This run uses the IHP SG13G2 PDK with a modified .lib file. The gates' delay, capacitance and power values were changed, so the results differ from those of the original IHP SG13G2. The other PDK files (.lef, .gds, wire RC) are unchanged.

**src/rtl/vco_freq_cal_pkg.sv**
```systemverilog
// Shared types and helpers for the VCO frequency calibration controller.
package vco_cal_pkg;

    typedef enum logic [2:0] {
        IDLE,
        SETTLE,
        MEASURE,
        DECIDE,
        DONE
    } state_e;

    // Mid-scale DAC code: 0 V control, VCO centre frequency.
    function automatic int unsigned mid_code(input int unsigned w);
        return 32'd1 << (w - 1);
    endfunction

endpackage

```
**src/rtl/vco_freq_cal_if.sv**
```systemverilog
// Host/config side of the calibration controller: start, targets, results.
interface vco_freq_cal_if #(
    parameter int DAC_W    = 8,
    parameter int CNT_W    = 16,
    parameter int GATE_W   = 16,
    parameter int SETTLE_W = 8
);
    logic                start;
    logic [CNT_W-1:0]    target_cnt;
    logic [GATE_W-1:0]   gate_cycles;
    logic [SETTLE_W-1:0] settle_cycles;
    logic [DAC_W-1:0]    dac_code;
    logic                busy;
    logic                done;
    logic                locked;
    logic                rail;
    logic [CNT_W-1:0]    meas_cnt;

    modport master (
        output start, target_cnt, gate_cycles, settle_cycles,
        input  dac_code, busy, done, locked, rail, meas_cnt
    );

    modport slave (
        input  start, target_cnt, gate_cycles, settle_cycles,
        output dac_code, busy, done, locked, rail, meas_cnt
    );
endinterface

```
**src/rtl/vco_freq_cal_edge_counter.sv**
```systemverilog
// Synchronises the squared VCO output and counts its rising edges,
// saturating at all-ones. Only meaningful for f_vco < f_clk/2.
module vco_edge_counter #(
    parameter int CNT_W = 16
) (
    input  logic             clk,
    input  logic             rst_n,
    input  logic             vco_in,
    input  logic             clr,
    input  logic             en,
    output logic [CNT_W-1:0] cnt
);
    logic [2:0]       sync_q, sync_d;
    logic [CNT_W-1:0] cnt_q, cnt_d;
    logic             rise;

    always_comb begin
        // [0],[1] form the synchroniser; [2] is the previous synchronised sample.
        sync_d = {sync_q[1:0], vco_in};
        rise   = sync_q[1] & ~sync_q[2];
        cnt_d  = cnt_q;
        if (clr)
            cnt_d = '0;
        else if (en && rise && (cnt_q != '1))
            cnt_d = cnt_q + 1'b1;
    end

    always_ff @(posedge clk or negedge rst_n) begin
        if (!rst_n) begin
            sync_q <= '0;
            cnt_q  <= '0;
        end else begin
            sync_q <= sync_d;
            cnt_q  <= cnt_d;
        end
    end

    assign cnt = cnt_q;
endmodule

```
**src/rtl/vco_freq_cal.sv**
```systemverilog
// SAR calibration of the VCO tuning DAC: DAC_W search passes plus one
// verification pass, each a settle delay followed by a gated edge count.
module vco_freq_cal
    import vco_cal_pkg::*;
#(
    parameter int DAC_W    = 8,
    parameter int CNT_W    = 16,
    parameter int GATE_W   = 16,
    parameter int SETTLE_W = 8,
    parameter int TOL      = 2
) (
    input  logic          clk,
    input  logic          rst_n,
    input  logic          vco_in,
    vco_freq_cal_if.slave cal
);
    localparam int BIT_W = (DAC_W > 1) ? $clog2(DAC_W) : 1;
    localparam int TMR_W = (GATE_W > SETTLE_W) ? GATE_W : SETTLE_W;
    localparam logic [DAC_W-1:0] MID = DAC_W'(mid_code(DAC_W));

    state_e              state_q, state_d;
    logic [DAC_W-1:0]    dac_q, dac_d, trial;
    logic [BIT_W-1:0]    bit_q, bit_d;
    logic                final_q, final_d;
    logic                busy_q, busy_d, done_q, done_d;
    logic                locked_q, locked_d, rail_q, rail_d;
    logic [CNT_W-1:0]    meas_q, meas_d, target_q, target_d;
    logic [GATE_W-1:0]   gate_q, gate_d;
    logic [SETTLE_W-1:0] settle_q, settle_d;
    logic [TMR_W-1:0]    tmr_q, tmr_d, meas_last;
    logic [CNT_W-1:0]    cnt;
    logic signed [CNT_W:0] diff;
    logic [CNT_W:0]      adiff;
    logic                in_tol;

    vco_edge_counter #(.CNT_W(CNT_W)) u_cnt (
        .clk    (clk),
        .rst_n  (rst_n),
        .vco_in (vco_in),
        .clr    (state_q == SETTLE),
        .en     (state_q == MEASURE),
        .cnt    (cnt)
    );

    // Gate length 0 behaves as a single-cycle window.
    assign meas_last = (gate_q == '0) ? '0 : TMR_W'(gate_q - GATE_W'(1));
    assign diff      = $signed({1'b0, cnt}) - $signed({1'b0, target_q});
    assign adiff     = diff[CNT_W] ? (CNT_W+1)'(-diff) : (CNT_W+1)'(diff);
    assign in_tol    = adiff <= (CNT_W+1)'(TOL);

    always_comb begin
        state_d  = state_q;
        dac_d    = dac_q;
        bit_d    = bit_q;
        final_d  = final_q;
        busy_d   = busy_q;
        done_d   = done_q;
        locked_d = locked_q;
        rail_d   = rail_q;
        meas_d   = meas_q;
        target_d = target_q;
        gate_d   = gate_q;
        settle_d = settle_q;
        tmr_d    = tmr_q;
        trial    = dac_q;
        case (state_q)
            IDLE, DONE: begin
                if (cal.start) begin
                    target_d = cal.target_cnt;
                    gate_d   = cal.gate_cycles;
                    settle_d = cal.settle_cycles;
                    dac_d    = MID;
                    bit_d    = BIT_W'(DAC_W - 1);
                    final_d  = 1'b0;
                    busy_d   = 1'b1;
                    done_d   = 1'b0;
                    locked_d = 1'b0;
                    rail_d   = 1'b0;
                    tmr_d    = '0;
                    state_d  = SETTLE;
                end
            end
            SETTLE: begin
                tmr_d = tmr_q + 1'b1;
                if (tmr_q == TMR_W'(settle_q)) begin
                    tmr_d   = '0;
                    state_d = MEASURE;
                end
            end
            MEASURE: begin
                tmr_d = tmr_q + 1'b1;
                if (tmr_q == meas_last) begin
                    tmr_d   = '0;
                    state_d = DECIDE;
                end
            end
            DECIDE: begin
                meas_d = cnt;
                if (final_q) begin
                    locked_d = in_tol;
                    rail_d   = !in_tol && ((dac_q == '0) || (dac_q == '1));
                    busy_d   = 1'b0;
                    done_d   = 1'b1;
                    state_d  = DONE;
                end else begin
                    // Positive gain: too fast (or on target) means drop this bit.
                    if (cnt >= target_q)
                        trial[bit_q] = 1'b0;
                    if (bit_q != '0) begin
                        trial[bit_q - BIT_W'(1)] = 1'b1;
                        bit_d = bit_q - BIT_W'(1);
                    end else begin
                        final_d = 1'b1;
                    end
                    dac_d   = trial;
                    state_d = SETTLE;
                end
            end
            default: state_d = IDLE;
        endcase
    end

    always_ff @(posedge clk or negedge rst_n) begin
        if (!rst_n) begin
            state_q  <= IDLE;
            dac_q    <= MID;
            bit_q    <= '0;
            final_q  <= 1'b0;
            busy_q   <= 1'b0;
            done_q   <= 1'b0;
            locked_q <= 1'b0;
            rail_q   <= 1'b0;
            meas_q   <= '0;
            target_q <= '0;
            gate_q   <= '0;
            settle_q <= '0;
            tmr_q    <= '0;
        end else begin
            state_q  <= state_d;
            dac_q    <= dac_d;
            bit_q    <= bit_d;
            final_q  <= final_d;
            busy_q   <= busy_d;
            done_q   <= done_d;
            locked_q <= locked_d;
            rail_q   <= rail_d;
            meas_q   <= meas_d;
            target_q <= target_d;
            gate_q   <= gate_d;
            settle_q <= settle_d;
            tmr_q    <= tmr_d;
        end
    end

    assign cal.dac_code = dac_q;
    assign cal.busy     = busy_q;
    assign cal.done     = done_q;
    assign cal.locked   = locked_q;
    assign cal.rail     = rail_q;
    assign cal.meas_cnt = meas_q;
endmodule

```
**src/flat_wrapper.sv**
```systemverilog
// flat-port wrapper written by rule: the top's interface ports become plain ports
module vco_freq_cal_flat import vco_cal_pkg::*;
#(
    parameter int DAC_W    = 8,
    parameter int CNT_W    = 16,
    parameter int GATE_W   = 16,
    parameter int SETTLE_W = 8,
    parameter int TOL      = 2
)
  (clk, rst_n, vco_in, cal_start, cal_target_cnt, cal_gate_cycles, cal_settle_cycles, cal_dac_code, cal_busy, cal_done, cal_locked, cal_rail, cal_meas_cnt);
  vco_freq_cal_if #(.DAC_W(DAC_W), .CNT_W(CNT_W), .GATE_W(GATE_W), .SETTLE_W(SETTLE_W)) cal_i ();
  input  logic clk;
  input  logic rst_n;
  input  logic vco_in;
  input wire logic [$bits(cal_i.start)-1:0] cal_start;
  input wire logic [$bits(cal_i.target_cnt)-1:0] cal_target_cnt;
  input wire logic [$bits(cal_i.gate_cycles)-1:0] cal_gate_cycles;
  input wire logic [$bits(cal_i.settle_cycles)-1:0] cal_settle_cycles;
  output wire logic [$bits(cal_i.dac_code)-1:0] cal_dac_code;
  output wire logic [$bits(cal_i.busy)-1:0] cal_busy;
  output wire logic [$bits(cal_i.done)-1:0] cal_done;
  output wire logic [$bits(cal_i.locked)-1:0] cal_locked;
  output wire logic [$bits(cal_i.rail)-1:0] cal_rail;
  output wire logic [$bits(cal_i.meas_cnt)-1:0] cal_meas_cnt;
  assign cal_i.start = cal_start;
  assign cal_i.target_cnt = cal_target_cnt;
  assign cal_i.gate_cycles = cal_gate_cycles;
  assign cal_i.settle_cycles = cal_settle_cycles;
  assign cal_dac_code = cal_i.dac_code;
  assign cal_busy = cal_i.busy;
  assign cal_done = cal_i.done;
  assign cal_locked = cal_i.locked;
  assign cal_rail = cal_i.rail;
  assign cal_meas_cnt = cal_i.meas_cnt;
  vco_freq_cal #(.DAC_W(DAC_W), .CNT_W(CNT_W), .GATE_W(GATE_W), .SETTLE_W(SETTLE_W), .TOL(TOL)) u_core (.clk(clk), .rst_n(rst_n), .vco_in(vco_in), .cal(cal_i));
endmodule
```
**config.mk**
```make
export PLATFORM = ihp-sg13g2
export DESIGN_NAME = vco_freq_cal_flat
export DESIGN_NICKNAME = d
export VERILOG_FILES = /design/src/rtl/vco_freq_cal_pkg.sv /design/src/rtl/vco_freq_cal_if.sv /design/src/rtl/vco_freq_cal_edge_counter.sv /design/src/rtl/vco_freq_cal.sv /design/src/flat_wrapper.sv
export SDC_FILE = /design/constraint.sdc
export NUM_CORES = 1
export LEC_CHECK = 0
export BUFFER_PORTS_ARGS = -buffer_cell sg13g2_buf_1
export CAP_MARGIN = 20
export CELL_PAD_IN_SITES_DETAIL_PLACEMENT = 0
export CELL_PAD_IN_SITES_GLOBAL_PLACEMENT = 1
export CORE_AREA = 30 30 208 211
export DETAILED_ROUTE_END_ITERATION = 7
export DIE_AREA = 0 0 238 241
export GPL_TIMING_DRIVEN = 0
export LIB_FILES = /design/modified/sg13g2_stdcell_typ_1p20V_25C.lib
export PLACE_DENSITY = 0.73
export SETUP_SLACK_MARGIN = 0.2
export SYNTH_ARGS = -nofsm -noshare
export SYNTH_HDL_FRONTEND = slang
export SYNTH_SLANG_ARGS = --single-unit
```
**constraint.sdc**
```tcl
create_clock -name clk -period 1.23 [get_ports clk]
set_input_delay 0.123 -clock clk [delete_from_list [all_inputs] [get_ports clk]]
set_output_delay 0.123 -clock clk [all_outputs]
set_load 0.01 [all_outputs]
```
**ihp-sg13g2_excerpts/config.mk**
```make
# Excerpt of ihp-sg13g2/config.mk
# A value set with ?= is a default, which the design's own settings replace.
export DONT_USE_CELLS += \
sg13g2_lgcp_1 \
sg13g2_sighold \
sg13g2_slgcp_1 \
sg13g2_dfrbp_2
export IO_PLACER_V ?= Metal2
export IO_PLACER_H ?= Metal3
export MIN_ROUTING_LAYER    ?= Metal2
export MAX_ROUTING_LAYER    ?= Metal5
```
**ihp-sg13g2_excerpts/tech.lef**
```lef
# Excerpt of ihp-sg13g2/lef/sg13g2_tech.lef
LAYER Metal1
  TYPE ROUTING ;
  DIRECTION HORIZONTAL ;
  PITCH 0.42 ;
  WIDTH 0.16 ;
END Metal1
LAYER Metal2
  TYPE ROUTING ;
  DIRECTION VERTICAL ;
  PITCH 0.48 ;
  WIDTH 0.20 ;
END Metal2
LAYER Metal3
  TYPE ROUTING ;
  DIRECTION HORIZONTAL ;
  PITCH 0.42 ;
  WIDTH 0.20 ;
END Metal3
LAYER Metal4
  TYPE ROUTING ;
  DIRECTION VERTICAL ;
  PITCH 0.48 ;
  WIDTH 0.20 ;
END Metal4
LAYER Metal5
  TYPE ROUTING ;
  DIRECTION HORIZONTAL ;
  PITCH 0.42 ;
  WIDTH 0.20 ;
END Metal5
# Excerpt of ihp-sg13g2/lef/sg13g2_stdcell.lef
SITE CoreSite
  CLASS CORE ;
  SIZE 0.48 BY 3.78 ;
END CoreSite
```
**ihp-sg13g2_excerpts/setRC.tcl**
```tcl
# Excerpt of ihp-sg13g2/setRC.tcl
# Resistance in kohm and capacitance in pF, per um of wire. Final timing uses extracted values instead.
set_layer_rc -layer Metal2 -resistance 2.53519E-03 -capacitance 1.69121E-04
set_layer_rc -layer Metal3 -resistance 1.54329E-03 -capacitance 1.82832E-04
set_layer_rc -layer Metal4 -resistance 6.31424E-04 -capacitance 1.66454E-04
set_layer_rc -layer Metal5 -resistance 6.84051E-04 -capacitance 8.57431E-05
set_wire_rc -signal -resistance 2.07259E-03 -capacitance 1.73072E-04
set_wire_rc -clock -resistance 2.48603E-03 -capacitance 1.44812E-04
```
**ihp-sg13g2_excerpts/modified/cells.lib**
```liberty
/* modified .lib: these are not the original PDK's values */
/* Excerpt of the modified library that the flow read. Cells: for some kinds of gate, the type with
   the most instances after synthesis of run 1. It also covers part of the worst setup path after
   synthesis of run 1. Some of that path's arcs have their delay table, with only the index points
   near the path's slews and loads. Where several tables fit an arc's edges, the slowest sets its
   delay; tables that set no delay on this path are left out. The other tables are samples, cut to
   their first index points. Other cells, attributes and tables are omitted. */
/* /design/modified/sg13g2_stdcell_typ_1p20V_25C.lib (modified) */
library (sg13g2_stdcell_typ_1p20V_25C) {
  delay_model : table_lookup;
  capacitive_load_unit (1,pf);
  leakage_power_unit : "1pW";
  time_unit : "1ns";
  voltage_unit : "1V";
  input_threshold_pct_fall : 50;
  input_threshold_pct_rise : 50;
  nom_voltage : 1.2;
  output_threshold_pct_fall : 50;
  output_threshold_pct_rise : 50;
  slew_lower_threshold_pct_fall : 20;
  slew_lower_threshold_pct_rise : 20;
  slew_upper_threshold_pct_fall : 80;
  slew_upper_threshold_pct_rise : 80;
  power_lut_template (POWER_7x7ds1) {
    variable_1 : input_transition_time;
    variable_2 : total_output_net_capacitance;
  }
  lu_table_template (TIMING_DELAY_7x7ds1) {
    variable_1 : input_net_transition;
    variable_2 : total_output_net_capacitance;
  }
  power_lut_template (passive_POWER_7x1ds1) {
    variable_1 : input_transition_time;
  }
  cell (sg13g2_a21oi_1) {
    area : 9.072;
    cell_leakage_power : 162.557;
    pin (Y) {
      direction : "output";
      function : "!((A1*A2)+B1)";
      max_capacitance : 0.3;
    }
    pin (A1) {
      direction : "input";
      capacitance : 0.00259197;
      rise_capacitance : 0.00256789;
      fall_capacitance : 0.00261605;
    }
    pin (A2) {
      direction : "input";
      capacitance : 0.00262256;
      rise_capacitance : 0.00266241;
      fall_capacitance : 0.00258272;
    }
    pin (B1) {
      direction : "input";
      capacitance : 0.00247533;
      rise_capacitance : 0.00253597;
      fall_capacitance : 0.0024147;
    }
  }
  cell (sg13g2_a21oi_2) {
    area : 14.5152;
    pin (Y) {
      direction : "output";
      function : "!((A1*A2)+B1)";
      max_capacitance : 0.6;
      timing () {
        related_pin : "A1";
        timing_sense : negative_unate;
        timing_type : combinational;
        cell_rise (TIMING_DELAY_7x7ds1) {
          index_1 ("0.0186, 0.0966, 0.174");
          index_2 ("0.001, 0.0468, 0.078");
          values ( \
            "0.0264673, 0.110682, 0.166781", \
            "0.0417247, 0.130754, 0.187138", \
            "0.0497486, 0.147573, 0.204666" \
          );
        }
      }
    }
    pin (A1) {
      direction : "input";
      capacitance : 0.00499921;
      rise_capacitance : 0.00495197;
      fall_capacitance : 0.00504645;
    }
    pin (A2) {
      direction : "input";
      capacitance : 0.00522904;
      rise_capacitance : 0.00530737;
      fall_capacitance : 0.00515071;
    }
    pin (B1) {
      direction : "input";
      capacitance : 0.00485049;
      rise_capacitance : 0.00497222;
      fall_capacitance : 0.00472876;
    }
  }
  cell (sg13g2_and2_1) {
    area : 9.072;
    cell_leakage_power : 305.494;
    pin (X) {
      direction : "output";
      function : "(A*B)";
      max_capacitance : 0.3;
      timing () {
        related_pin : "A";
        timing_sense : positive_unate;
        timing_type : combinational;
        cell_fall (TIMING_DELAY_7x7ds1) {
          index_1 ("0.0186, 0.0966");
          index_2 ("0.001, 0.0234, 0.039");
          values ( \
            "0.0315731, 0.0628869, 0.0824443", \
            "0.050365, 0.0824594, 0.102096" \
          );
        }
      }
    }
    pin (A) {
      direction : "input";
      capacitance : 0.00223745;
      rise_capacitance : 0.00223905;
      fall_capacitance : 0.00223585;
    }
    pin (B) {
      direction : "input";
      capacitance : 0.00223179;
      rise_capacitance : 0.00227876;
      fall_capacitance : 0.00218481;
    }
  }
  cell (sg13g2_buf_1) {
    area : 7.2576;
    cell_leakage_power : 228.356;
    pin (X) {
      direction : "output";
      function : "A";
      max_capacitance : 0.3;
    }
    pin (A) {
      direction : "input";
      capacitance : 0.00226339;
      rise_capacitance : 0.00229273;
      fall_capacitance : 0.00223405;
    }
  }
  cell (sg13g2_buf_8) {
    area : 23.5872;
    pin (X) {
      direction : "output";
      function : "A";
      max_capacitance : 2.4;
      timing () {
        related_pin : "A";
        timing_sense : positive_unate;
        timing_type : combinational;
        cell_fall (TIMING_DELAY_7x7ds1) {
          index_1 ("0.0186, 0.0966");
          index_2 ("0.001, 0.1872");
          values ( \
            "0.0504326, 0.102867", \
            "0.0801584, 0.133561" \
          );
        }
      }
    }
    pin (A) {
      direction : "input";
      capacitance : 0.00856578;
      rise_capacitance : 0.00870885;
      fall_capacitance : 0.00842272;
    }
  }
  cell (sg13g2_dfrbpq_1) {
    area : 48.9888;
    cell_leakage_power : 724.933;
    pin (Q) {
      direction : "output";
      function : "IQ";
      max_capacitance : 0.3;
      timing () {
        related_pin : "CLK";
        timing_sense : non_unate;
        timing_type : rising_edge;
        cell_fall (TIMING_DELAY_7x7ds1) {
          index_1 ("0.0186, 0.0966");
          index_2 ("0.001, 0.0234, 0.039");
          values ( \
            "0.100285, 0.135927, 0.158425", \
            "0.124731, 0.160454, 0.183042" \
          );
        }
      }
    }
    pin (CLK) {
      direction : "input";
      capacitance : 0.00274198;
      rise_capacitance : 0.00293966;
      fall_capacitance : 0.00251136;
      internal_power () {
        rise_power (passive_POWER_7x1ds1) {
          index_1 ("0.0186, 0.0966");
          values ( \
            "0.0082851, 0.00799537" \
          );
        }
      }
    }
    pin (D) {
      direction : "input";
      capacitance : 0.00140542;
      rise_capacitance : 0.00139543;
      fall_capacitance : 0.00141542;
    }
    pin (RESET_B) {
      direction : "input";
      capacitance : 0.00503579;
      rise_capacitance : 0.00504562;
      fall_capacitance : 0.0050276;
    }
    ff (IQ,IQN) {
      clear : "RESET_B'";
      clocked_on : "CLK";
      next_state : "D";
    }
  }
  cell (sg13g2_inv_1) {
    area : 5.4432;
    cell_leakage_power : 126.636;
    pin (Y) {
      direction : "output";
      function : "!(A)";
      max_capacitance : 0.3;
      timing () {
        related_pin : "A";
        timing_sense : negative_unate;
        timing_type : combinational;
        cell_rise (TIMING_DELAY_7x7ds1) {
          index_1 ("0.0186, 0.0966");
          index_2 ("0.001, 0.0234, 0.039");
          values ( \
            "0.0146009, 0.0602768, 0.0909773", \
            "0.0282817, 0.0904391, 0.122363" \
          );
        }
      }
    }
    pin (A) {
      direction : "input";
      capacitance : 0.00229396;
      rise_capacitance : 0.00233536;
      fall_capacitance : 0.00225257;
    }
  }
  cell (sg13g2_mux2_1) {
    area : 18.144;
    cell_leakage_power : 418.776;
    pin (X) {
      direction : "output";
      function : "(!S*A0)+(S*A1)";
      max_capacitance : 0.3;
      timing () {
        related_pin : "S";
        timing_sense : negative_unate;
        timing_type : combinational;
        when : "(A0 * !A1)";
        cell_fall (TIMING_DELAY_7x7ds1) {
          index_1 ("0.0186, 0.0966, 0.174");
          index_2 ("0.001, 0.0234, 0.039");
          values ( \
            "0.0734617, 0.108483, 0.12763", \
            "0.0911558, 0.126138, 0.14535", \
            "0.102431, 0.137351, 0.156642" \
          );
        }
      }
      internal_power () {
        related_pin : "S";
        rise_power (POWER_7x7ds1) {
          index_1 ("0.0186, 0.0966");
          index_2 ("0.001, 0.0234, 0.039");
          values ( \
            "0.00798756, 0.00832249, 0.00834669", \
            "0.00790718, 0.00822512, 0.00827651" \
          );
        }
      }
    }
    pin (A0) {
      direction : "input";
      capacitance : 0.00211322;
      rise_capacitance : 0.00214549;
      fall_capacitance : 0.00208094;
    }
    pin (A1) {
      direction : "input";
      capacitance : 0.0021923;
      rise_capacitance : 0.00222444;
      fall_capacitance : 0.00216016;
    }
    pin (S) {
      direction : "input";
      capacitance : 0.00383824;
      rise_capacitance : 0.00387341;
      fall_capacitance : 0.00380306;
    }
  }
  cell (sg13g2_nand2_1) {
    area : 7.2576;
    cell_leakage_power : 184.428;
    pin (Y) {
      direction : "output";
      function : "!(A*B)";
      max_capacitance : 0.3;
    }
    pin (A) {
      direction : "input";
      capacitance : 0.00259734;
      rise_capacitance : 0.00263488;
      fall_capacitance : 0.0025598;
    }
    pin (B) {
      direction : "input";
      capacitance : 0.00268031;
      rise_capacitance : 0.00278643;
      fall_capacitance : 0.00257418;
    }
  }
  cell (sg13g2_nand4_1) {
    area : 10.8864;
    pin (Y) {
      direction : "output";
      function : "!(A*B*C*D)";
      max_capacitance : 0.3;
      timing () {
        related_pin : "A";
        timing_sense : negative_unate;
        timing_type : combinational;
        cell_fall (TIMING_DELAY_7x7ds1) {
          index_1 ("0.0186, 0.0966");
          index_2 ("0.001, 0.0234");
          values ( \
            "0.0291425, 0.120467", \
            "0.0424747, 0.137446" \
          );
        }
      }
    }
    pin (A) {
      direction : "input";
      capacitance : 0.00258393;
      rise_capacitance : 0.00261222;
      fall_capacitance : 0.00255562;
    }
    pin (B) {
      direction : "input";
      capacitance : 0.00270931;
      rise_capacitance : 0.00279628;
      fall_capacitance : 0.00262232;
    }
    pin (C) {
      direction : "input";
      capacitance : 0.00272616;
      rise_capacitance : 0.00282458;
      fall_capacitance : 0.00262775;
    }
    pin (D) {
      direction : "input";
      capacitance : 0.00269941;
      rise_capacitance : 0.00280914;
      fall_capacitance : 0.00258968;
    }
  }
  cell (sg13g2_nor2_1) {
    area : 7.2576;
    cell_leakage_power : 155.067;
    pin (Y) {
      direction : "output";
      function : "!(A+B)";
      max_capacitance : 0.3;
    }
    pin (A) {
      direction : "input";
      capacitance : 0.00243254;
      rise_capacitance : 0.00240974;
      fall_capacitance : 0.00245534;
    }
    pin (B) {
      direction : "input";
      capacitance : 0.00233525;
      rise_capacitance : 0.00239422;
      fall_capacitance : 0.00227627;
    }
  }
  cell (sg13g2_nor4_2) {
    area : 21.7728;
    pin (Y) {
      direction : "output";
      function : "!(A+B+C+D)";
      max_capacitance : 0.6;
      timing () {
        related_pin : "D";
        timing_sense : negative_unate;
        timing_type : combinational;
        cell_rise (TIMING_DELAY_7x7ds1) {
          index_1 ("0.0186, 0.0966");
          index_2 ("0.001, 0.0468");
          values ( \
            "0.0591526, 0.322918", \
            "0.0822103, 0.347254" \
          );
        }
      }
    }
    pin (A) {
      direction : "input";
      capacitance : 0.0046071;
      rise_capacitance : 0.00455388;
      fall_capacitance : 0.00466032;
    }
    pin (B) {
      direction : "input";
      capacitance : 0.00457373;
      rise_capacitance : 0.00455985;
      fall_capacitance : 0.0045876;
    }
    pin (C) {
      direction : "input";
      capacitance : 0.00453765;
      rise_capacitance : 0.00456012;
      fall_capacitance : 0.00451518;
    }
    pin (D) {
      direction : "input";
      capacitance : 0.00442718;
      rise_capacitance : 0.00457494;
      fall_capacitance : 0.00427941;
    }
  }
  cell (sg13g2_o21ai_1) {
    area : 9.072;
    cell_leakage_power : 244.415;
    pin (Y) {
      direction : "output";
      function : "!((A1+A2)*B1)";
      max_capacitance : 0.3;
      timing () {
        related_pin : "A2";
        timing_sense : negative_unate;
        timing_type : combinational;
        cell_rise (TIMING_DELAY_7x7ds1) {
          index_1 ("0.0186, 0.0966");
          index_2 ("0.001, 0.0234");
          values ( \
            "0.0356751, 0.131982", \
            "0.0536174, 0.153715" \
          );
        }
      }
      internal_power () {
        related_pin : "B1";
        rise_power (POWER_7x7ds1) {
          index_1 ("0.0186, 0.0966, 0.174");
          index_2 ("0.001, 0.0234");
          values ( \
            "0.00169162, 0.0022046", \
            "0.00153842, 0.00196884", \
            "0.00168653, 0.00182435" \
          );
        }
      }
    }
    pin (A1) {
      direction : "input";
      capacitance : 0.0032704;
      rise_capacitance : 0.00336025;
      fall_capacitance : 0.00318055;
    }
    pin (A2) {
      direction : "input";
      capacitance : 0.00324038;
      rise_capacitance : 0.00342171;
      fall_capacitance : 0.00305905;
    }
    pin (B1) {
      direction : "input";
      capacitance : 0.00311334;
      rise_capacitance : 0.00320063;
      fall_capacitance : 0.00302605;
    }
  }
  cell (sg13g2_or2_1) {
    area : 9.072;
    cell_leakage_power : 220.598;
    pin (X) {
      direction : "output";
      function : "(A+B)";
      max_capacitance : 0.3;
      timing () {
        related_pin : "B";
        timing_sense : positive_unate;
        timing_type : combinational;
        cell_fall (TIMING_DELAY_7x7ds1) {
          index_1 ("0.0186, 0.0966");
          index_2 ("0.001, 0.0234");
          values ( \
            "0.079135, 0.138731", \
            "0.108539, 0.168931" \
          );
        }
      }
    }
    pin (A) {
      direction : "input";
      capacitance : 0.00214781;
      rise_capacitance : 0.00213959;
      fall_capacitance : 0.00215603;
    }
    pin (B) {
      direction : "input";
      capacitance : 0.00199849;
      rise_capacitance : 0.0020436;
      fall_capacitance : 0.00195338;
    }
  }
  cell (sg13g2_xnor2_1) {
    area : 14.5152;
    cell_leakage_power : 278.517;
    pin (Y) {
      direction : "output";
      function : "!(A^B)";
      max_capacitance : 0.3;
      timing () {
        related_pin : "A";
        timing_sense : non_unate;
        timing_type : combinational;
        cell_rise (TIMING_DELAY_7x7ds1) {
          index_1 ("0.0186, 0.0966");
          index_2 ("0.001, 0.0234");
          values ( \
            "0.0402531, 0.137947", \
            "0.060634, 0.161751" \
          );
        }
      }
    }
    pin (A) {
      direction : "input";
      capacitance : 0.0047223;
      rise_capacitance : 0.00475018;
      fall_capacitance : 0.00469442;
    }
    pin (B) {
      direction : "input";
      capacitance : 0.00427418;
      rise_capacitance : 0.00429207;
      fall_capacitance : 0.00425629;
    }
  }
}
```
(results with the modified .lib)
Yosys cells after proc, flatten, opt, wreduce, memory -nomap -nowiden. Index checks and enable logic that the tools add are counted.

Register bits after elaboration: 110. Output and inout port bits: 28. Logic and storage cells: 109. Input port bits: 44.

Eq/ne operators: 14. Reductions and logical operators: 22. Multiplexer cells: 41. Bitwise logic cells: 5. Order comparisons: 6. Add/sub/neg operators: 6.

Operator list (count): $mux 16 (6); $mux 8 (6); $pmux 16 s3 (1); $add 16x1->16 const B (2); $mux 3 (7); $le 17x2->1 const B (1); $mux 17 (1); $neg 17->17 (1); $sub 16x16->17 (1); $eq 16x16->1 (1); $eq 16x8->1 (1); $ge 16x16->1 (1); $logic_not 16->1 (1); $ne 16x16->1 const B (1); $pmux 8 s2 (1); $sub 16x1->16 const B (1); $pmux 3 s4 (1); $mux 1 (10); $pmux 1 s2 (5); $reduce_and 3->1 (3); $and 8x8->8 (1); $eq 8x8->1 const B (1); $logic_not 8->1 (1); $lt 3x4->1 const B (2); 22 further kinds (37).

Depth between registers and ports, before layout. Gate-level depths: netlist of run 1.

Word-level depth: 13. Mapped depth: 16. Gate-level depth less buffers: 11.

By module. Synthesis of run 1 repeated with hierarchy kept, for this count alone.

Cell total of the unflattened synthesis: 878. Area, all modules: 13255.5 sq um.

By module, submodules not included: vco_freq_cal (cells each 784, area each 11564.5 sq um, instances 1); vco_edge_counter (cells each 94, area each 1691.0 sq um, instances 1).

Worst setup path after synthesis of run 1. OpenSTA, ideal clock, no wires.

Path kind: flip-flop to flip-flop. From: register u_core.gate_q[0]. To: register u_core.tmr_q[5]. Cell stages (with the launch flop): 16. Path buffers: 4. Path slack: -0.077 ns. Arrival: 1.231 ns. Library setup time: 0.076 ns. Path through: dfrbpq_1 > buf_8 > or4_1 > buf_4 > nor4_2 > or2_1 > mux2_1 > o21ai_1 > and4_1 > nand4_1 > and2_1 > or2_1 > buf_4 > buf_16 > a21oi_2 > o21ai_1.

Longest elaborated chain between the ends: 5. Elaborated cells on any way between the ends: 6.

RTL lines: from (decl) (line vco_freq_cal.sv:28) `logic [GATE_W-1:0] gate_q, gate_d;`; from (signal assigned) (line vco_freq_cal.sv:149) `gate_q <= gate_d;`; $sub 16x1->16 or $logic_not 16->1 (tied branches) (line vco_freq_cal.sv:46) `assign meas_last = (gate_q == '0) ? '0 : TMR_W'(gate_q - GATE_W'(1));`; $mux 16 (*) (line vco_freq_cal.sv:46); $eq 16x16->1 (*) (line vco_freq_cal.sv:92) `if (tmr_q == meas_last) begin`; $mux 16 (*) (line vco_freq_cal.sv:92); $pmux 16 s3 (*) (line vco_freq_cal.sv:66) `case (state_q)`; to (signal assigned) (line vco_freq_cal.sv:151) `tmr_q <= tmr_d;`; to (decl) (line vco_freq_cal.sv:30) `logic [TMR_W-1:0] tmr_q, tmr_d, meas_last;`.

Mark *: on every way between the ends. The rest lies on a longest branch, timed or not. A chain may end at the register's enable or synchronous reset.

Worst setup path after layout of run 1.
From: register u_core.u_cnt.cnt_q[6], in the netlist u_core.u_cnt.cnt[6]. To: register u_core.locked_q, in the netlist u_core.cal.locked.

Longest elaborated chain between the ends: 6.

RTL lines: from (decl) (line vco_freq_cal_edge_counter.sv:14) `logic [CNT_W-1:0] cnt_q, cnt_d;`; from (signal assigned) (line vco_freq_cal_edge_counter.sv:34) `cnt_q <= cnt_d;`; $sub 16x16->17 (*) (line vco_freq_cal.sv:47) `assign diff = $signed({1'b0, cnt}) - $signed({1'b0, target_q});`; $neg 17->17 (line vco_freq_cal.sv:48) `assign adiff = diff[CNT_W] ? (CNT_W+1)'(-diff) : (CNT_W+1)'(diff);`; $mux 17 (*) (line vco_freq_cal.sv:48); $le 17x2->1 (*) (line vco_freq_cal.sv:49) `assign in_tol = adiff <= (CNT_W+1)'(TOL);`; $mux 1 (*) (line vco_freq_cal.sv:99) `if (final_q) begin`; $pmux 1 s2 (*) (line vco_freq_cal.sv:66); to (signal assigned) (line vco_freq_cal.sv:145) `locked_q <= locked_d;`; to (decl) (line vco_freq_cal.sv:26) `logic locked_q, locked_d, rail_q, rail_d;`.

Mark *: on every way between the ends. The rest lies on a longest branch, timed or not. The select of a mux whose other input is x is not followed.

Cells and area after synthesis of run 1, for the excerpt's cell types.
Instances and area: dfrbpq_1 (count 110, total area 5388.8 sq um); o21ai_1 (count 89, total area 807.4 sq um); nand2_1 (count 73, total area 529.8 sq um); nor2_1 (count 52, total area 377.4 sq um); inv_1 (count 44, total area 239.5 sq um); buf_1 (count 43, total area 312.1 sq um); mux2_1 (count 42, total area 762.0 sq um); a21oi_1 (count 42, total area 381.0 sq um); xnor2_1 (count 39, total area 566.1 sq um); and2_1 (count 25, total area 226.8 sq um); nand4_1 (count 22, total area 239.5 sq um); or2_1 (count 14, total area 127.0 sq um); nor4_2 (count 6, total area 130.6 sq um); buf_8 (count 3, total area 70.8 sq um); a21oi_2 (count 1, total area 14.5 sq um); other types (22) (count 287, total area 3174.9 sq um); all cells (count 892, total area 13348.3 sq um).

Worst setup path after synthesis of run 1, arc by arc. OpenSTA, ideal clock, no wires.

Path kind: flip-flop to flip-flop. Clock arrival at the launching flip-flop: 0.0000 ns.

Arc by arc: dfrbpq_1 (timing arc CLK to Q, edge in and out rise to fall, slew at the input 0.0000 ns, load 0.0084 pF, cell delay 0.1063 ns, output arrival 0.1063 ns); buf_8 (timing arc A to X, edge in and out fall to fall, slew at the input 0.0232 ns, load 0.0220 pF, cell delay 0.0581 ns, output arrival 0.1644 ns); or4_1 (timing arc A to X, edge in and out fall to fall, slew at the input 0.0192 ns, load 0.0036 pF, cell delay 0.1807 ns, output arrival 0.3451 ns); buf_4 (timing arc A to X, edge in and out fall to fall, slew at the input 0.0403 ns, load 0.0133 pF, cell delay 0.0652 ns, output arrival 0.4102 ns); nor4_2 (timing arc D to Y, edge in and out fall to rise, slew at the input 0.0209 ns, load 0.0163 pF, cell delay 0.1477 ns, output arrival 0.5580 ns); or2_1 (timing arc A to X, edge in and out rise to rise, slew at the input 0.1860 ns, load 0.0039 pF, cell delay 0.1185 ns, output arrival 0.6765 ns); mux2_1 (timing arc S to X, edge in and out rise to fall, slew at the input 0.0299 ns, load 0.0031 pF, cell delay 0.0792 ns, output arrival 0.7557 ns); o21ai_1 (timing arc A2 to Y, edge in and out fall to rise, slew at the input 0.0187 ns, load 0.0022 pF, cell delay 0.0410 ns, output arrival 0.7967 ns); and4_1 (timing arc C to X, edge in and out rise to rise, slew at the input 0.0371 ns, load 0.0026 pF, cell delay 0.0831 ns, output arrival 0.8798 ns); nand4_1 (timing arc A to Y, edge in and out rise to fall, slew at the input 0.0210 ns, load 0.0042 pF, cell delay 0.0427 ns, output arrival 0.9226 ns); and2_1 (timing arc A to X, edge in and out fall to fall, slew at the input 0.0453 ns, load 0.0044 pF, cell delay 0.0428 ns, output arrival 0.9653 ns); or2_1 (timing arc B to X, edge in and out fall to fall, slew at the input 0.0142 ns, load 0.0036 pF, cell delay 0.0842 ns, output arrival 1.0495 ns); buf_4 (timing arc A to X, edge in and out fall to fall, slew at the input 0.0273 ns, load 0.0246 pF, cell delay 0.0664 ns, output arrival 1.1159 ns); buf_16 (timing arc A to X, edge in and out fall to fall, slew at the input 0.0270 ns, load 0.0318 pF, cell delay 0.0581 ns, output arrival 1.1740 ns); a21oi_2 (timing arc A1 to Y, edge in and out fall to rise, slew at the input 0.0178 ns, load 0.0034 pF, cell delay 0.0308 ns, output arrival 1.2048 ns); o21ai_1 (timing arc A2 to Y, edge in and out rise to fall, slew at the input 0.0268 ns, load 0.0014 pF, cell delay 0.0266 ns, output arrival 1.2313 ns).

Arrival: 1.2313 ns. Data required time: 1.1539 ns. Path slack: -0.0774 ns.

(results with the modified .lib)
==> results of run 1 <==
[layer usage]
| layer | routed length, um | up-vias | global-route usage |
|---|---|---|---|
| Metal1 | - | 3739 | - |
| Metal2 | 18400 | 3256 | 0.198 |
| Metal3 | 13300 | 182 | 0.110 |
| Metal4 | 1160 | 2 | 0.00273 |
| Metal5 | 3 | - | 0 |
[sequential cells by signal, indices dropped and copies added (netlist names)]
name,count
u_core.cal.done,1
u_core.cal.rail,1
u_core.settle_q,8
u_core.cal.locked,1
u_core.final_q,1
u_core.gate_q,16
u_core.cal.busy,1
u_core.u_cnt.cnt,16
u_core.u_cnt.sync_q,3
u_core.state_q,3
u_core.cal.meas_cnt,16
u_core.cal.dac_code,8
u_core.tmr_q,16
u_core.bit_q,3
u_core.target_q,16
[final cells by class]
cell class,instances,area share
buffer,80,0.0540
clock buffer,31,0.0494
sequential,110,0.312
timing repair buffer,264,0.157
inverter,45,0.0146
multi-input combinational,657,0.413
[worst reg2reg max path: cells and delay by family, from the launching register on]
kind | cells | stage delay [ns]
buffers and inverters | 11 | 0.69
and+or+nand+nor | 6 | 0.40
AOI/OAI and AO/OA | 5 | 0.23
DFF | 1 | 0.11
[where the power goes]
group	internal (mW)	switching, mW
clock	1.97	1.08
sequential	4.56	0.430
combinational	2.72	2.92
total	9.26	4.43
[synthesized netlist by cell type (8+ instances only)]
library cell,instances,share of area
sg13g2_nor2_1,52,0.028
sg13g2_and2_1,25,0.017
sg13g2_a221oi_1,14,0.015
sg13g2_nand3_1,52,0.035
sg13g2_nand3b_1,10,0.0095
sg13g2_nor4_1,10,0.0082
sg13g2_nor2b_1,17,0.012
sg13g2_a21o_1,21,0.020
sg13g2_and4_1,9,0.0098
sg13g2_buf_4,12,0.013
sg13g2_xor2_1,13,0.014
sg13g2_buf_1,43,0.023
sg13g2_nand2_1,73,0.040
sg13g2_or3_1,8,0.0076
sg13g2_dfrbpq_1,110,0.40
sg13g2_buf_2,21,0.014
sg13g2_or2_1,14,0.0095
sg13g2_inv_1,44,0.018
sg13g2_nor3_1,26,0.018
sg13g2_a21oi_1,42,0.029
sg13g2_nand4_1,22,0.018
sg13g2_or4_1,8,0.0087
sg13g2_xnor2_1,39,0.042
sg13g2_o21ai_1,89,0.060
sg13g2_mux2_1,42,0.057
sg13g2_nand2b_1,39,0.027
[cells by family after synthesis]
kind of cell / count (synthesis) / synth area share
buffers and inverters: 125 / 0.0779
AOI/OAI and AO/OA: 174 / 0.131
muxes: 42 / 0.0571
DFF: 110 / 0.404
xor gates and xnor gates: 52 / 0.0565
and+or+nand+nor: 389 / 0.274
[per-stage QoR]
step | instances | area (um^2) | hold slack (ns) | setup TNS, ns | power, mW
2_1_floorplan | 892 | 13400 | 0.118 | -0.380 | 8.46
3_3_place_gp | 963 | 13900 | 0.119 | -121.95 | 9.65
3_5_place_dp | 1009 | 14300 | 0.120 | -8.15 | 9.84
4_1_cts | 1170 | 17000 | 0.00135 | -2.21 | 13.5
5_1_grt | 1187 | 17300 | 0.0127 | -5.34 | 14.5
6_report | 1187 | 17300 | 0.0228 | -2.60 | 13.7
[path summary, 6_finish.rpt]
kind	to	slack, ns
min reg2reg	u_core.u_cnt.sync_q[1]	0.12
max	u_core.cal.locked	-0.27
min	u_core.state_q[2]	0.02
min in group asynchronous	u_core.cal.dac_code[4]	0.19
max in group asynchronous	u_core.u_cnt.cnt[1]	0.47
max reg2reg	u_core.cal.locked	-0.27
[repair_timing]
| item | in CTS | in global routing |
|---|---|---|
| hold buffers | 40 | 0 |
| resized for setup | 96 | 23 |
| hold endpoints to repair | 40 | 0 |
| setup endpoints to repair | 62 | 53 |
| pin swaps | 42 | 18 |
| setup buffers | 90 | 17 |
[placed cells by master, fill, tap and decap left out, types with 38 or more instances in the layout]
cell type and instances:
sg13g2_inv_1 43, sg13g2_buf_2 49, sg13g2_dfrbpq_1 107, sg13g2_nand2b_1 38, sg13g2_nand3_1 52, sg13g2_xnor2_1 39
sg13g2_nor2_1 44, sg13g2_dlygate4sd3_1 40, sg13g2_mux2_1 42, sg13g2_nand2_1 67, sg13g2_o21ai_1 89, sg13g2_buf_1 225
==> results.md, run 1 <==
- The flow ran to the end, but the final reports show violations.
- The final reports fail on fanout limit, setup timing.
- The wire length after detailed routing is 32,800 um.
- Summing all multi-input logic gate instances after layout gives 7140 um^2.
- Setup repair after global routing could not meet its margin everywhere.
- The cell area after synthesis is 13,300 um^2.
- The number of design-rule violations left by the first detailed-router iteration is 407.
- Compared with the post-synthesis result, the final layout area differs by 29.5%.
- Counting instances, the worst hold path has a depth of 3.
- In this run the clock root is driven by a sg13g2_buf_8.
- The required time of the worst setup path is 1.39 ns.
- Once layout is complete, the utilization of the core stands at 0.548.
- The top-level I/O count is 72.
- The H-tree depth is 4.
- Row generation in the floorplan step produced 47 rows.
- The critical path runs through a total of 22 cells.
- The total count of max-transition violations in the final report came to 0.
- In this run the remaining antenna-violating nets after routing total 0.
- The number of vias per cell is 6.05.
- Dividing the detail-routed wire length by the instance count gives 27.6 um.
- Between clock sinks in the finished design, the worst skew comes to 0.00759 ns.
- The startpoint of the most critical hold path is cal_start.
- The number of instances in the synthesized netlist is 892.
- The clock transition at the registers of the reported paths is 0.02 ns.
- The count of buffer and inverter cells on the critical path is 11.
- The die covers 57,400 um^2.
- The startpoint identified for the worst register-to-register timing path is u_core.u_cnt.cnt[6].
- Of the synthesized area, sequential elements account for 0.404.
- In the routed design, unresolved DRC markers number 0.
- The die outline height is 241 um.
- The count of cells along the worst register-to-register path is 22.
- Buffers placed on the I/O ports in this run total 71.
- Across the whole layout, storage elements account for 5390 um^2.
- Once detailed placement completed, the half-perimeter wirelength came to 24,500 um.
- The final number of hold-violating endpoints is 0.
- For this design, the slowest cell found on the critical path is sg13g2_nor4_2.
- In the final layout, the share of cells above drive strength 1 is 0.146.
- The number of distinct library cells after synthesis is 37.
- The power density of the placed cells is 792 nW/um^2.
- By instance count, the cell type seen most on the critical path is sg13g2_buf_1.
- The routed layout has 7,179 vias.
- The maximum number of buffers from clock root to sink is 2.
- Averaged over all synthesized cells, the footprint is 15.0 um^2.
- For this run the aggregate overflow at the end of global routing stands at 0.
- The type of the tightest min-delay check is input port to flip-flop.
- The detailed-router iteration count before antenna repair is 5.
- The final worst setup slack is -0.269 ns.
- The flow inserted 0 tap cells.
- The number of max-fanout violations in the final report is 1.
- The slew of the pin with the lowest slew margin is 0.254 ns.
- The worst voltage drop across the vdd grid is 0.0367 V.
- The number of antenna violations at the first check in global routing was 0.
- Traced cell by cell, the critical path runs through buf_2, buf_8, nand2b_1, buf_8, a21oi_2, a221oi_1, buf_2, o21ai_1, buf_1, buf_1, buf_1, buf_1, buf_1, buf_1, a21o_1, a21oi_2, nor3_2, and4_1, nand3_1, nor4_2, buf_2, nand2b_1.
- The type of the worst setup path is flip-flop to flip-flop.
- STA puts the critical path data arrival time at 1.66 ns.
- The cell class contributing the biggest share of worst-path delay is buffers and inverters.
- The clock period minus final worst setup slack is 1.50 ns.
- In this run the tightest slew margin relative to its limit is 0.899.
- Timing analysis after detailed placement gives a worst setup slack of -0.507 ns.
- The core region is 31,600 um^2.
- The peak per-stage delay on the critical path is 0.12 ns.
- The wire length of the first global-routing pass is 50,000 um.
- The max-capacitance violation count is 0.
- From left edge to right edge, the die measures 238 um.
- The number of diodes added for antenna fixing is 0.
- The number of buffers added by the clock tree synthesis step is 17.
- For this run, the number of Yosys warnings is 1.
- The count of filler cells inserted in the layout is 1,777.
- In the finished design, the share of the clock period the worst path needs comes to 1.22.
- The maximum achievable frequency is 0.667 GHz.
- The startpoint type of the worst setup path is a flip-flop.
- The number of global-route vias before repair came to 7,146.
- The routability congestion estimate is 0.487.
- The post-synthesis sequential element count is 110.
- The maximum net fanout on the critical path is 3.
- The later-pin clock latency in the skew report is 0.24 ns.
- The most frequently used flop master after synthesis is sg13g2_dfrbpq_1.
- The leakage power of the design is 1600 nW.
- For this run, the post-layout net count is 1,219.
- The total nets after synthesis is 936.
- The number of endpoints failing setup at the final stage is 14.
- The initial utilization of the core area, before any placement, comes to 0.423.
- The CTS tree is built.
- In this run the worst setup path begins at u_core.u_cnt.cnt[6].
- The pin count of the biggest net entering global routing is 17.
- The clock net in this run drives a total of 110 sinks.
- The overall fraction of global-route tracks in use is 0.0750.
- The kind of end point of the critical path is a flip-flop.
No activity file was read; power rests on OpenSTA's default activity.
==> run 2, diff against run 1 <==
--- a/config.mk
+++ b/config.mk
@@ -9,12 +9,13 @@
 export CAP_MARGIN = 20
 export CELL_PAD_IN_SITES_DETAIL_PLACEMENT = 0
 export CELL_PAD_IN_SITES_GLOBAL_PLACEMENT = 1
-export CORE_AREA = 30 30 208 211
+export CORE_AREA = 30 30 192 195
 export DETAILED_ROUTE_END_ITERATION = 7
-export DIE_AREA = 0 0 238 241
+export DIE_AREA = 0 0 222 225
 export GPL_TIMING_DRIVEN = 0
 export LIB_FILES = /design/modified/sg13g2_stdcell_typ_1p20V_25C.lib
-export PLACE_DENSITY = 0.73
+export PLACE_DENSITY = 0.83
+export RECOVER_POWER = 25
 export SETUP_SLACK_MARGIN = 0.2
 export SYNTH_ARGS = -nofsm -noshare
 export SYNTH_HDL_FRONTEND = slang
==> constraint.sdc (replaced) <==
create_clock -name clk -period 1.8 [get_ports clk]
set_input_delay 0.18 -clock clk [delete_from_list [all_inputs] [get_ports clk]]
set_output_delay 0.18 -clock clk [all_outputs]
set_load 0.01 [all_outputs]
(results with the modified .lib)
==> run 2 against run 1 <==
Effect of this change: the run ends with fanout limit unresolved; count of clock-buffer cells in the layout fell by 12; critical path type unchanged; clock skew rose by 0.0064 ns; sequential power fell by 32%; wire length fell by 12%; fmax fell by 0.96%; hold slack improved by 0.023 ns; critical path depth fell by 5; power fell by 36%; register-to-register slack improved by 0.56 ns; combinational power fell by 41%; die area fell by 13%.
==> results.md, run 2 (synthesis results as in run 1) <==
- The wire length of the first global-routing pass is 44,000 um (-12%).
- The area taken by flip-flops and latches came to 5390 um^2 (about the same).
- The internal power was 5.92 mW (-36%).
- The data arrival time of the critical path was 1.67 ns (about the same).
- The slew of the pin with the lowest slew margin came to 0.278 ns (+0.0245 ns).
- The headroom to the max-slew limit came to 0.889 (-0.00978).
- The number of antenna violations at the first check in global routing is 0 (unchanged).
- The number of vias per cell is 6.26 (+3.6%).
- The endpoint of the worst setup timing path is u_core.tmr_q[5].
- The maximum number of buffers from clock root to sink is 2 (unchanged).
- The number of design-rule violations left by the first detailed-router iteration is 362 (-11%).
- The placement-stage worst setup slack is 0.112 ns (+0.620 ns).
- The synthesis-to-layout area growth is 14.2%.
- The startpoint type of the worst setup path is a flip-flop.
- The maximum net fanout on the critical path came to 8 (+5).
- The number of max-fanout violations in the final report is 1 (unchanged).
- The number of diodes added for antenna fixing is 0 (unchanged).
- The leakage power of the design is 1200 nW (-25%).
- The most common library cell in the layout ignoring fill and taps is sg13g2_buf_1.
- The worst voltage drop across the vdd grid is 0.00704 V (-81%).
- The required time of the worst setup path is 1.96 ns (+0.57 ns).
- The width of the die is 222 um (-6.7%).
- The share of total power in combinational logic is 0.381 (-0.031).
- Tracing the worst setup path back leads to its startpoint at u_core.gate_q[2].
- The max-capacitance violation count came to 0 (unchanged).
- The number of well-tap cells placed was 0 (unchanged).
- The area taken by multi-input logic gates is 6940 um^2 (-2.8%).
- The later-pin clock latency in the skew report is 0.24 ns (about the same).
- The number of core rows was 43 (-8.5%).
- The total count of max-transition violations in the final report is 0 (unchanged).
- The maximum achievable frequency is 0.661 GHz (-0.96%).
- The startpoint identified for the worst register-to-register timing path is u_core.gate_q[2].
- The final number of hold-violating endpoints is 0 (unchanged).
- The remaining antenna violation count is 0 (unchanged).
- The pin count of the biggest net entering global routing is 17 (unchanged).
- The remaining routing DRC violations was 0 (unchanged).
- The portion of the clock cycle consumed by the worst path in the final layout came to 0.841 (-0.378).
- The final reports fail on fanout limit.
- The ratio of cells with drive above 1 in the final layout is 0.0876 (-0.0581).
- The final worst setup slack is 0.286 ns (+0.555 ns).
- The number of buffers added by the clock tree synthesis step was 17 (unchanged).
- The count of filler cells inserted in the layout is 1,501 (-16%).
- The top-level I/O count is 72 (unchanged).
- The library cells used most frequently in the layout, excluding fill and tap cells, are sg13g2_buf_1, sg13g2_dfrbpq_1, sg13g2_o21ai_1, sg13g2_nand2_1, sg13g2_nand3_1.
- The number of instances on the worst hold path was 3 (unchanged).
- The cell chosen for the clock root is sg13g2_buf_8.
- The kind of end point of the critical path is a flip-flop.
- The clock sink count is 110 (unchanged).
- The run finished, with violations left.
- The switching power came to 2.78 mW (-37%).
- The area of the die is 50,000 um^2 (-13%).
- The total design power is 8.70 mW (-36%).
- The detailed-router iteration count before antenna repair is 5 (unchanged).
- The placeable core region is 26,300 um^2 (-17%).
- The share of total power in sequential cells came to 0.392 (+0.027).
- In this run the critical register-to-register path is captured at u_core.tmr_q[5].
- The overall via count from detail_route is 6,578 (-8.4%).
- TritonCTS built the clock tree.
- The final core utilization is 0.580 (+0.0318).
- The starting utilization of the core area was 0.508 (+0.0846).
- The flop-to-flop setup slack is 0.29 ns (+0.56 ns).
- The net switching share of the total power is 0.320 (-0.00387).
- The overall fraction of global-route tracks in use is 0.0765 (+0.00142).
- The worst setup path is of the flip-flop to flip-flop kind.
- The power density of the placed cells came to 570 nW/um^2 (-28%).
- The worst clock skew is 0.0140 ns (+0.00639 ns).
- The number of nets in the finished design is 1,094 (-10%).
- The detailed placement HPWL is 23,200 um (-5.3%).
- The count of buffers inserted at the top-level ports was 71 (unchanged).
- The tightest min-delay check is of the input port to flip-flop type.
- The worst hold slack across all endpoints was 0.0454 ns (+0.0226 ns).
- Setup repair after global routing left no endpoint under its margin.
- The number of endpoints failing setup at the final stage is 0 (-14).
- The count of cells along the worst register-to-register path is 17 (-23%).
- The H-tree depth is 4 (unchanged).
- The die outline height is 225 um (-6.6%).
- The number of global-route vias before repair came to 6,369 (-11%).
- The residual overflow from global routing came to 0 (unchanged).
- The routed length per instance is 27.6 um (-0.20%).
- The clock transition at the registers of the reported paths is 0.02 ns (about the same).
- The clock period minus final worst setup slack is 1.51 ns (+0.0146 ns).
- The share of power burned in the clock network is 0.228 (+0.005).
- The sum of negative setup slack is 0 ns (+2.60 ns).
- The routability congestion estimate is 0.487 (about the same).
- The wire length after detailed routing is 29,000 um (-12%).
## run 2: how the worst min path moves through the flow
stage                                      start                      to
after floorplan           u_core.u_cnt.sync_q[0]  u_core.u_cnt.sync_q[1]
after global placement    u_core.u_cnt.sync_q[0]  u_core.u_cnt.sync_q[1]
after detailed placement  u_core.u_cnt.sync_q[0]  u_core.u_cnt.sync_q[1]
after CTS                     cal_target_cnt[12]     u_core.target_q[12]
after global routing           cal_target_cnt[0]      u_core.target_q[0]
final                         cal_gate_cycles[7]        u_core.gate_q[7]
## run 2: repair_timing
item	CTS	global route
gates resized for setup	3	16
setup buffers	6	11
hold endpoints to repair	1	4
pin swaps	4	13
setup endpoints to repair	9	12
hold buffers	1	4
## run 2: area by class of cell
type	count	share of cell area
plain buffers	80	0.0531
clock buffers	19	0.0503
inverters	45	0.0162
multi-input cells	657	0.455
flip-flops and latches	110	0.354
repair buffers	139	0.0714
## run 2: stage by stage
stage / area (um^2) / std cells
finish: 15200 / 1050
global route: 15200 / 1050
CTS: 15000 / 1035
detailed placement: 14200 / 1009
global placement: 13900 / 963
floorplan: 13300 / 892
## run 2: power by group through the flow
stage               registers [mW]  logic [mW]  clock network (mW)
finish                        3.40        3.31                1.98
global route                  3.46        3.67                2.10
CTS                           3.41        3.26                2.00
detailed placement            3.42        3.23                   0
global placement              3.42        3.10                   0
floorplan                     3.33        2.43                   0
## run 2: per-layer routing
metal | vias up | wire [um] | GRT usage | part of all wire
Metal5 | - | 0 | 0 | 0
Metal4 | 0 | 819 | 0 | 0.028
Metal3 | 132 | 12100 | 0.116 | 0.42
Metal2 | 2973 | 16000 | 0.198 | 0.55
Metal1 | 3473 | - | - | -
## run 2: critical path, cell delays in order (launching register included)
cell and delay [ns]:
sg13g2_dfrbpq_1 0.13, sg13g2_nor4_2 0.18, sg13g2_nand4_1 0.06, sg13g2_buf_4 0.07
sg13g2_buf_4 0.07, sg13g2_nor4_2 0.12, sg13g2_buf_2 0.10, sg13g2_o21ai_1 0.04
sg13g2_a22oi_1 0.05, sg13g2_and4_1 0.09, sg13g2_nand4_1 0.08, sg13g2_and2_1 0.05
sg13g2_or2_1 0.09, sg13g2_buf_4 0.07, sg13g2_buf_16 0.06, sg13g2_buf_2 0.09
sg13g2_a21oi_2 0.04, sg13g2_o21ai_1 0.03
==> run 3, diff against run 2 <==
--- a/config.mk
+++ b/config.mk
@@ -9,12 +9,12 @@
 export CAP_MARGIN = 20
 export CELL_PAD_IN_SITES_DETAIL_PLACEMENT = 0
 export CELL_PAD_IN_SITES_GLOBAL_PLACEMENT = 1
-export CORE_AREA = 30 30 192 195
+export CORE_AREA = 30 30 208 211
 export DETAILED_ROUTE_END_ITERATION = 7
-export DIE_AREA = 0 0 222 225
+export DIE_AREA = 0 0 238 241
 export GPL_TIMING_DRIVEN = 0
 export LIB_FILES = /design/modified/sg13g2_stdcell_typ_1p20V_25C.lib
-export PLACE_DENSITY = 0.83
+export PLACE_DENSITY = 0.73
 export RECOVER_POWER = 25
 export SETUP_SLACK_MARGIN = 0.2
 export SYNTH_ARGS = -nofsm -noshare
==> constraint.sdc (replaced) <==
create_clock -name clk -period 1.3 [get_ports clk]
set_input_delay 0.13 -clock clk [delete_from_list [all_inputs] [get_ports clk]]
set_output_delay 0.13 -clock clk [all_outputs]
set_load 0.01 [all_outputs]
(results with the modified .lib)
==> run 3 against run 2 <==
Effect of this change: the run ends with fanout limit, setup timing unresolved; global-route usage fell by 0.29 points; clock skew hardly changed; hold slack worse by 0.031 ns; setup slack got worse by 0.46 ns; combinational power up 65%; cell count up 12%; critical path type unchanged; largest cell class unchanged.
==> results.md, run 3 (synthesis results as in run 1) <==
- The run finished, with violations left.
- The checks that failed: fanout limit, setup timing.
- The portion of the clock cycle consumed by the worst path in the final layout is 1.13 (+0.294).
- The final number of hold-violating endpoints is 0 (unchanged).
- The most repeated library cell on the critical path is sg13g2_buf_2.
- In this run the critical register-to-register path is captured at u_core.state_q[0].
- The routed length per instance is 27.4 um (-0.53%).
- The top cell types in the final layout, fill and taps aside, are sg13g2_buf_1, sg13g2_dfrbpq_1, sg13g2_o21ai_1, sg13g2_nand2_1, sg13g2_nand3_1.
- The later-pin clock latency in the skew report came to 0.24 ns (about the same).
- The number of core rows was 47 (+9.3%).
- The remaining antenna violation count came to 0 (unchanged).
- The number of endpoints failing setup at the final stage is 12 (+12).
- The top-level I/O count was 72 (unchanged).
- The clock sink count came to 110 (unchanged).
- The area of the die is 57,400 um^2 (+15%).
- The data arrival time of the critical path is 1.64 ns (-0.03 ns).
- The number of max-fanout violations in the final report came to 1 (unchanged).
- The worst hold slack across all endpoints is 0.0139 ns (-0.0314 ns).
- The number of instances on the worst hold path was 3 (unchanged).
- The detailed-router iteration count before antenna repair is 4 (-1).
- The worst voltage drop across the vdd grid is 0.00839 V (+19%).
- The flop-to-flop setup slack is -0.17 ns (-0.46 ns).
- The number of buffers added by the clock tree synthesis step is 17 (unchanged).
- The area taken by flip-flops and latches came to 5400 um^2 (+0.20%).
- The hold path endpoint is u_core.target_q[10].
- The ratio of cells with drive above 1 in the final layout is 0.143 (+0.0557).
- The clock period minus final worst setup slack was 1.47 ns (-0.0389 ns).
- The maximum achievable frequency was 0.678 GHz (+2.6%).
- The routability congestion estimate is 0.493 (+1.3%).
- The number of well-tap cells placed is 0 (unchanged).
- Walking the worst path, the cells encountered are buf_8, nor4_2, nand4_1, buf_4, buf_4, nor4_2, buf_2, o21ai_1, a22oi_1, and4_1, nand4_1, and2_1, buf_1, buf_2, buf_2, buf_1, buf_1, buf_2, a21oi_2, or2_1.
- The total design power is 13.1 mW (+51%).
- The power density of the placed cells is 770 nW/um^2 (+35%).
- The number of diodes added for antenna fixing is 0 (unchanged).
- The H-tree depth came to 4 (unchanged).
- The maximum number of buffers from clock root to sink is 2 (unchanged).
- The residual overflow from global routing came to 0 (unchanged).
- The CTS tree is built.
- The count of buffers inserted at the top-level ports is 71 (unchanged).
- The cell type of the slowest stage on the worst timing path is sg13g2_dfrbpq_2.
- The number of design-rule violations left by the first detailed-router iteration is 407 (+12%).
- The worst clock skew is 0.0140 ns (+0.00000610 ns).
- The peak per-stage delay on the critical path is 0.12 ns (-0.06 ns).
- The starting utilization of the core area is 0.423 (-0.0846).
- The most common library cell in the layout ignoring fill and taps is sg13g2_buf_1.
- The critical path in this run is classified as flip-flop to flip-flop.
- The count of filler cells inserted in the layout came to 1,801 (+20%).
- The count of cells along the worst register-to-register path is 20 (+3).
- The type of the tightest min-delay check is input port to flip-flop.
- The worst setup path is captured at a flip-flop.
- The wire length after detailed routing is 32,300 um (+12%).
- The die outline height was 241 um (+7.1%).
- The slew of the pin with the lowest slew margin is 0.223 ns (-0.0552 ns).
- The cell sitting at the root of the clock tree is a sg13g2_buf_8.
- The number of antenna violations at the first check in global routing is 0 (unchanged).
- The final core utilization is 0.539 (-0.0405).
- The placeable core region is 31,600 um^2 (+20%).
- The area of all placed cells without fillers is 17,000 um^2 (+12%).
- The number of nets in the finished design is 1,210 (+11%).
- The max-capacitance violation count is 0 (unchanged).
- The remaining routing DRC violations was 0 (unchanged).
- The leakage power of the design was 1600 nW (+33%).
- The final worst setup slack is -0.175 ns (-0.461 ns).
- The headroom to the max-slew limit is 0.911 (+0.0220).
- The maximum net fanout on the critical path is 8 (unchanged).
- The wire length of the first global-routing pass was 49,100 um (+12%).
- The overall fraction of global-route tracks in use is 0.0736 (-0.00289).
- Setup repair after global routing could not meet its margin everywhere.
- The number of vias per cell is 6.03 (-3.8%).
- The overall via count from detail_route is 7,106 (+8.0%).
- The number of global-route vias before repair was 7,153 (+12%).
- The cell area after placement is 14,200 um^2 (+0.18%).
- The placement-stage worst setup slack came to -0.410 ns (-0.522 ns).
- The required time of the worst setup path is 1.46 ns (-0.50 ns).
- Compared with the post-synthesis result, the final layout area differs by 27.5%.
- The pin count of the biggest net entering global routing is 17 (unchanged).
- The worst setup path is launched from a flip-flop.
- The detailed placement HPWL is 24,400 um (+5.0%).
- The width of the die is 238 um (+7.2%).
- The clock transition at the registers of the reported paths is 0.02 ns (about the same).
- The worst hold path begins at cal_target_cnt[10].
- The total count of max-transition violations in the final report is 0 (unchanged).
- The area taken by multi-input logic gates is 7110 um^2 (+2.4%).
- The source of the worst register-to-register timing path is u_core.gate_q[0].
==> run 3: cell count changes in the layout (fill, tap and decap cells not counted), sizes merged <==
cell         change
dlygate4sd3     +23
buf            +106
==> run 3: layout make-up <==
| class | count | area share |
|---|---|---|
| Buffer | 80 | 0.0579 |
| Clock buffer | 32 | 0.0507 |
| Multi-Input combinational cell | 657 | 0.418 |
| Inverter | 45 | 0.0148 |
| Sequential cell | 110 | 0.317 |
| Timing Repair Buffer | 255 | 0.141 |
==> run 3: critical path, delay by kind of cell (launching register included) <==
kind,cells,cell delay (ns)
AO/OA/AOI/OAI,3,0.13
flip-flops,1,0.12
buffers and inverters,10,0.62
AND/OR/NAND/NOR,7,0.56
==> run 3: repair_timing <==
| item | CTS | global route |
|---|---|---|
| setup buffers | 87 | 23 |
| hold endpoints to repair | 23 | 5 |
| endpoints found under the setup margin | 59 | 54 |
| resized for setup | 86 | 38 |
| hold buffers | 23 | 5 |
| pin swaps | 43 | 31 |
==> run 3: metal layers <==
layer | up-vias | wire length, um | GRT usage
Metal1 | 3718 | - | -
Metal2 | 3240 | 18300 | 0.196
Metal3 | 148 | 13200 | 0.108
Metal4 | 0 | 901 | 0.000152
Metal5 | - | 0 | 0
==> run 3: report_power, final <==
part / internal, mW / switching [mW]
Clock: 1.88 / 1.02
Sequential: 4.32 / 0.398
Combinational: 2.68 / 2.79
Total: 8.88 / 4.21
==> run 3: worst max path at each step <==
stage	from	endpoint	slack (ns)	cells after the start
after floorplan	u_core.gate_q[0]	u_core.tmr_q[5]	0.01	15
after global placement	rst_n	u_core.target_q[15]	-1.11	1
after detailed placement	u_core.gate_q[0]	u_core.tmr_q[0]	-0.41	17
after CTS	u_core.u_cnt.cnt[2]	u_core.cal.locked	-0.13	15
after global routing	u_core.u_cnt.cnt[2]	u_core.cal.locked	-0.25	14
final	u_core.gate_q[0]	u_core.state_q[0]	-0.17	20
==> run 3: through the flow <==
step | setup TNS (ns) | instances
5_1_grt | -2.28 | 1179
4_1_cts | -1.29 | 1151
3_5_place_dp | -4.95 | 1009
2_1_floorplan | 0 | 892
6_report | -1.39 | 1179
3_3_place_gp | -117.46 | 963
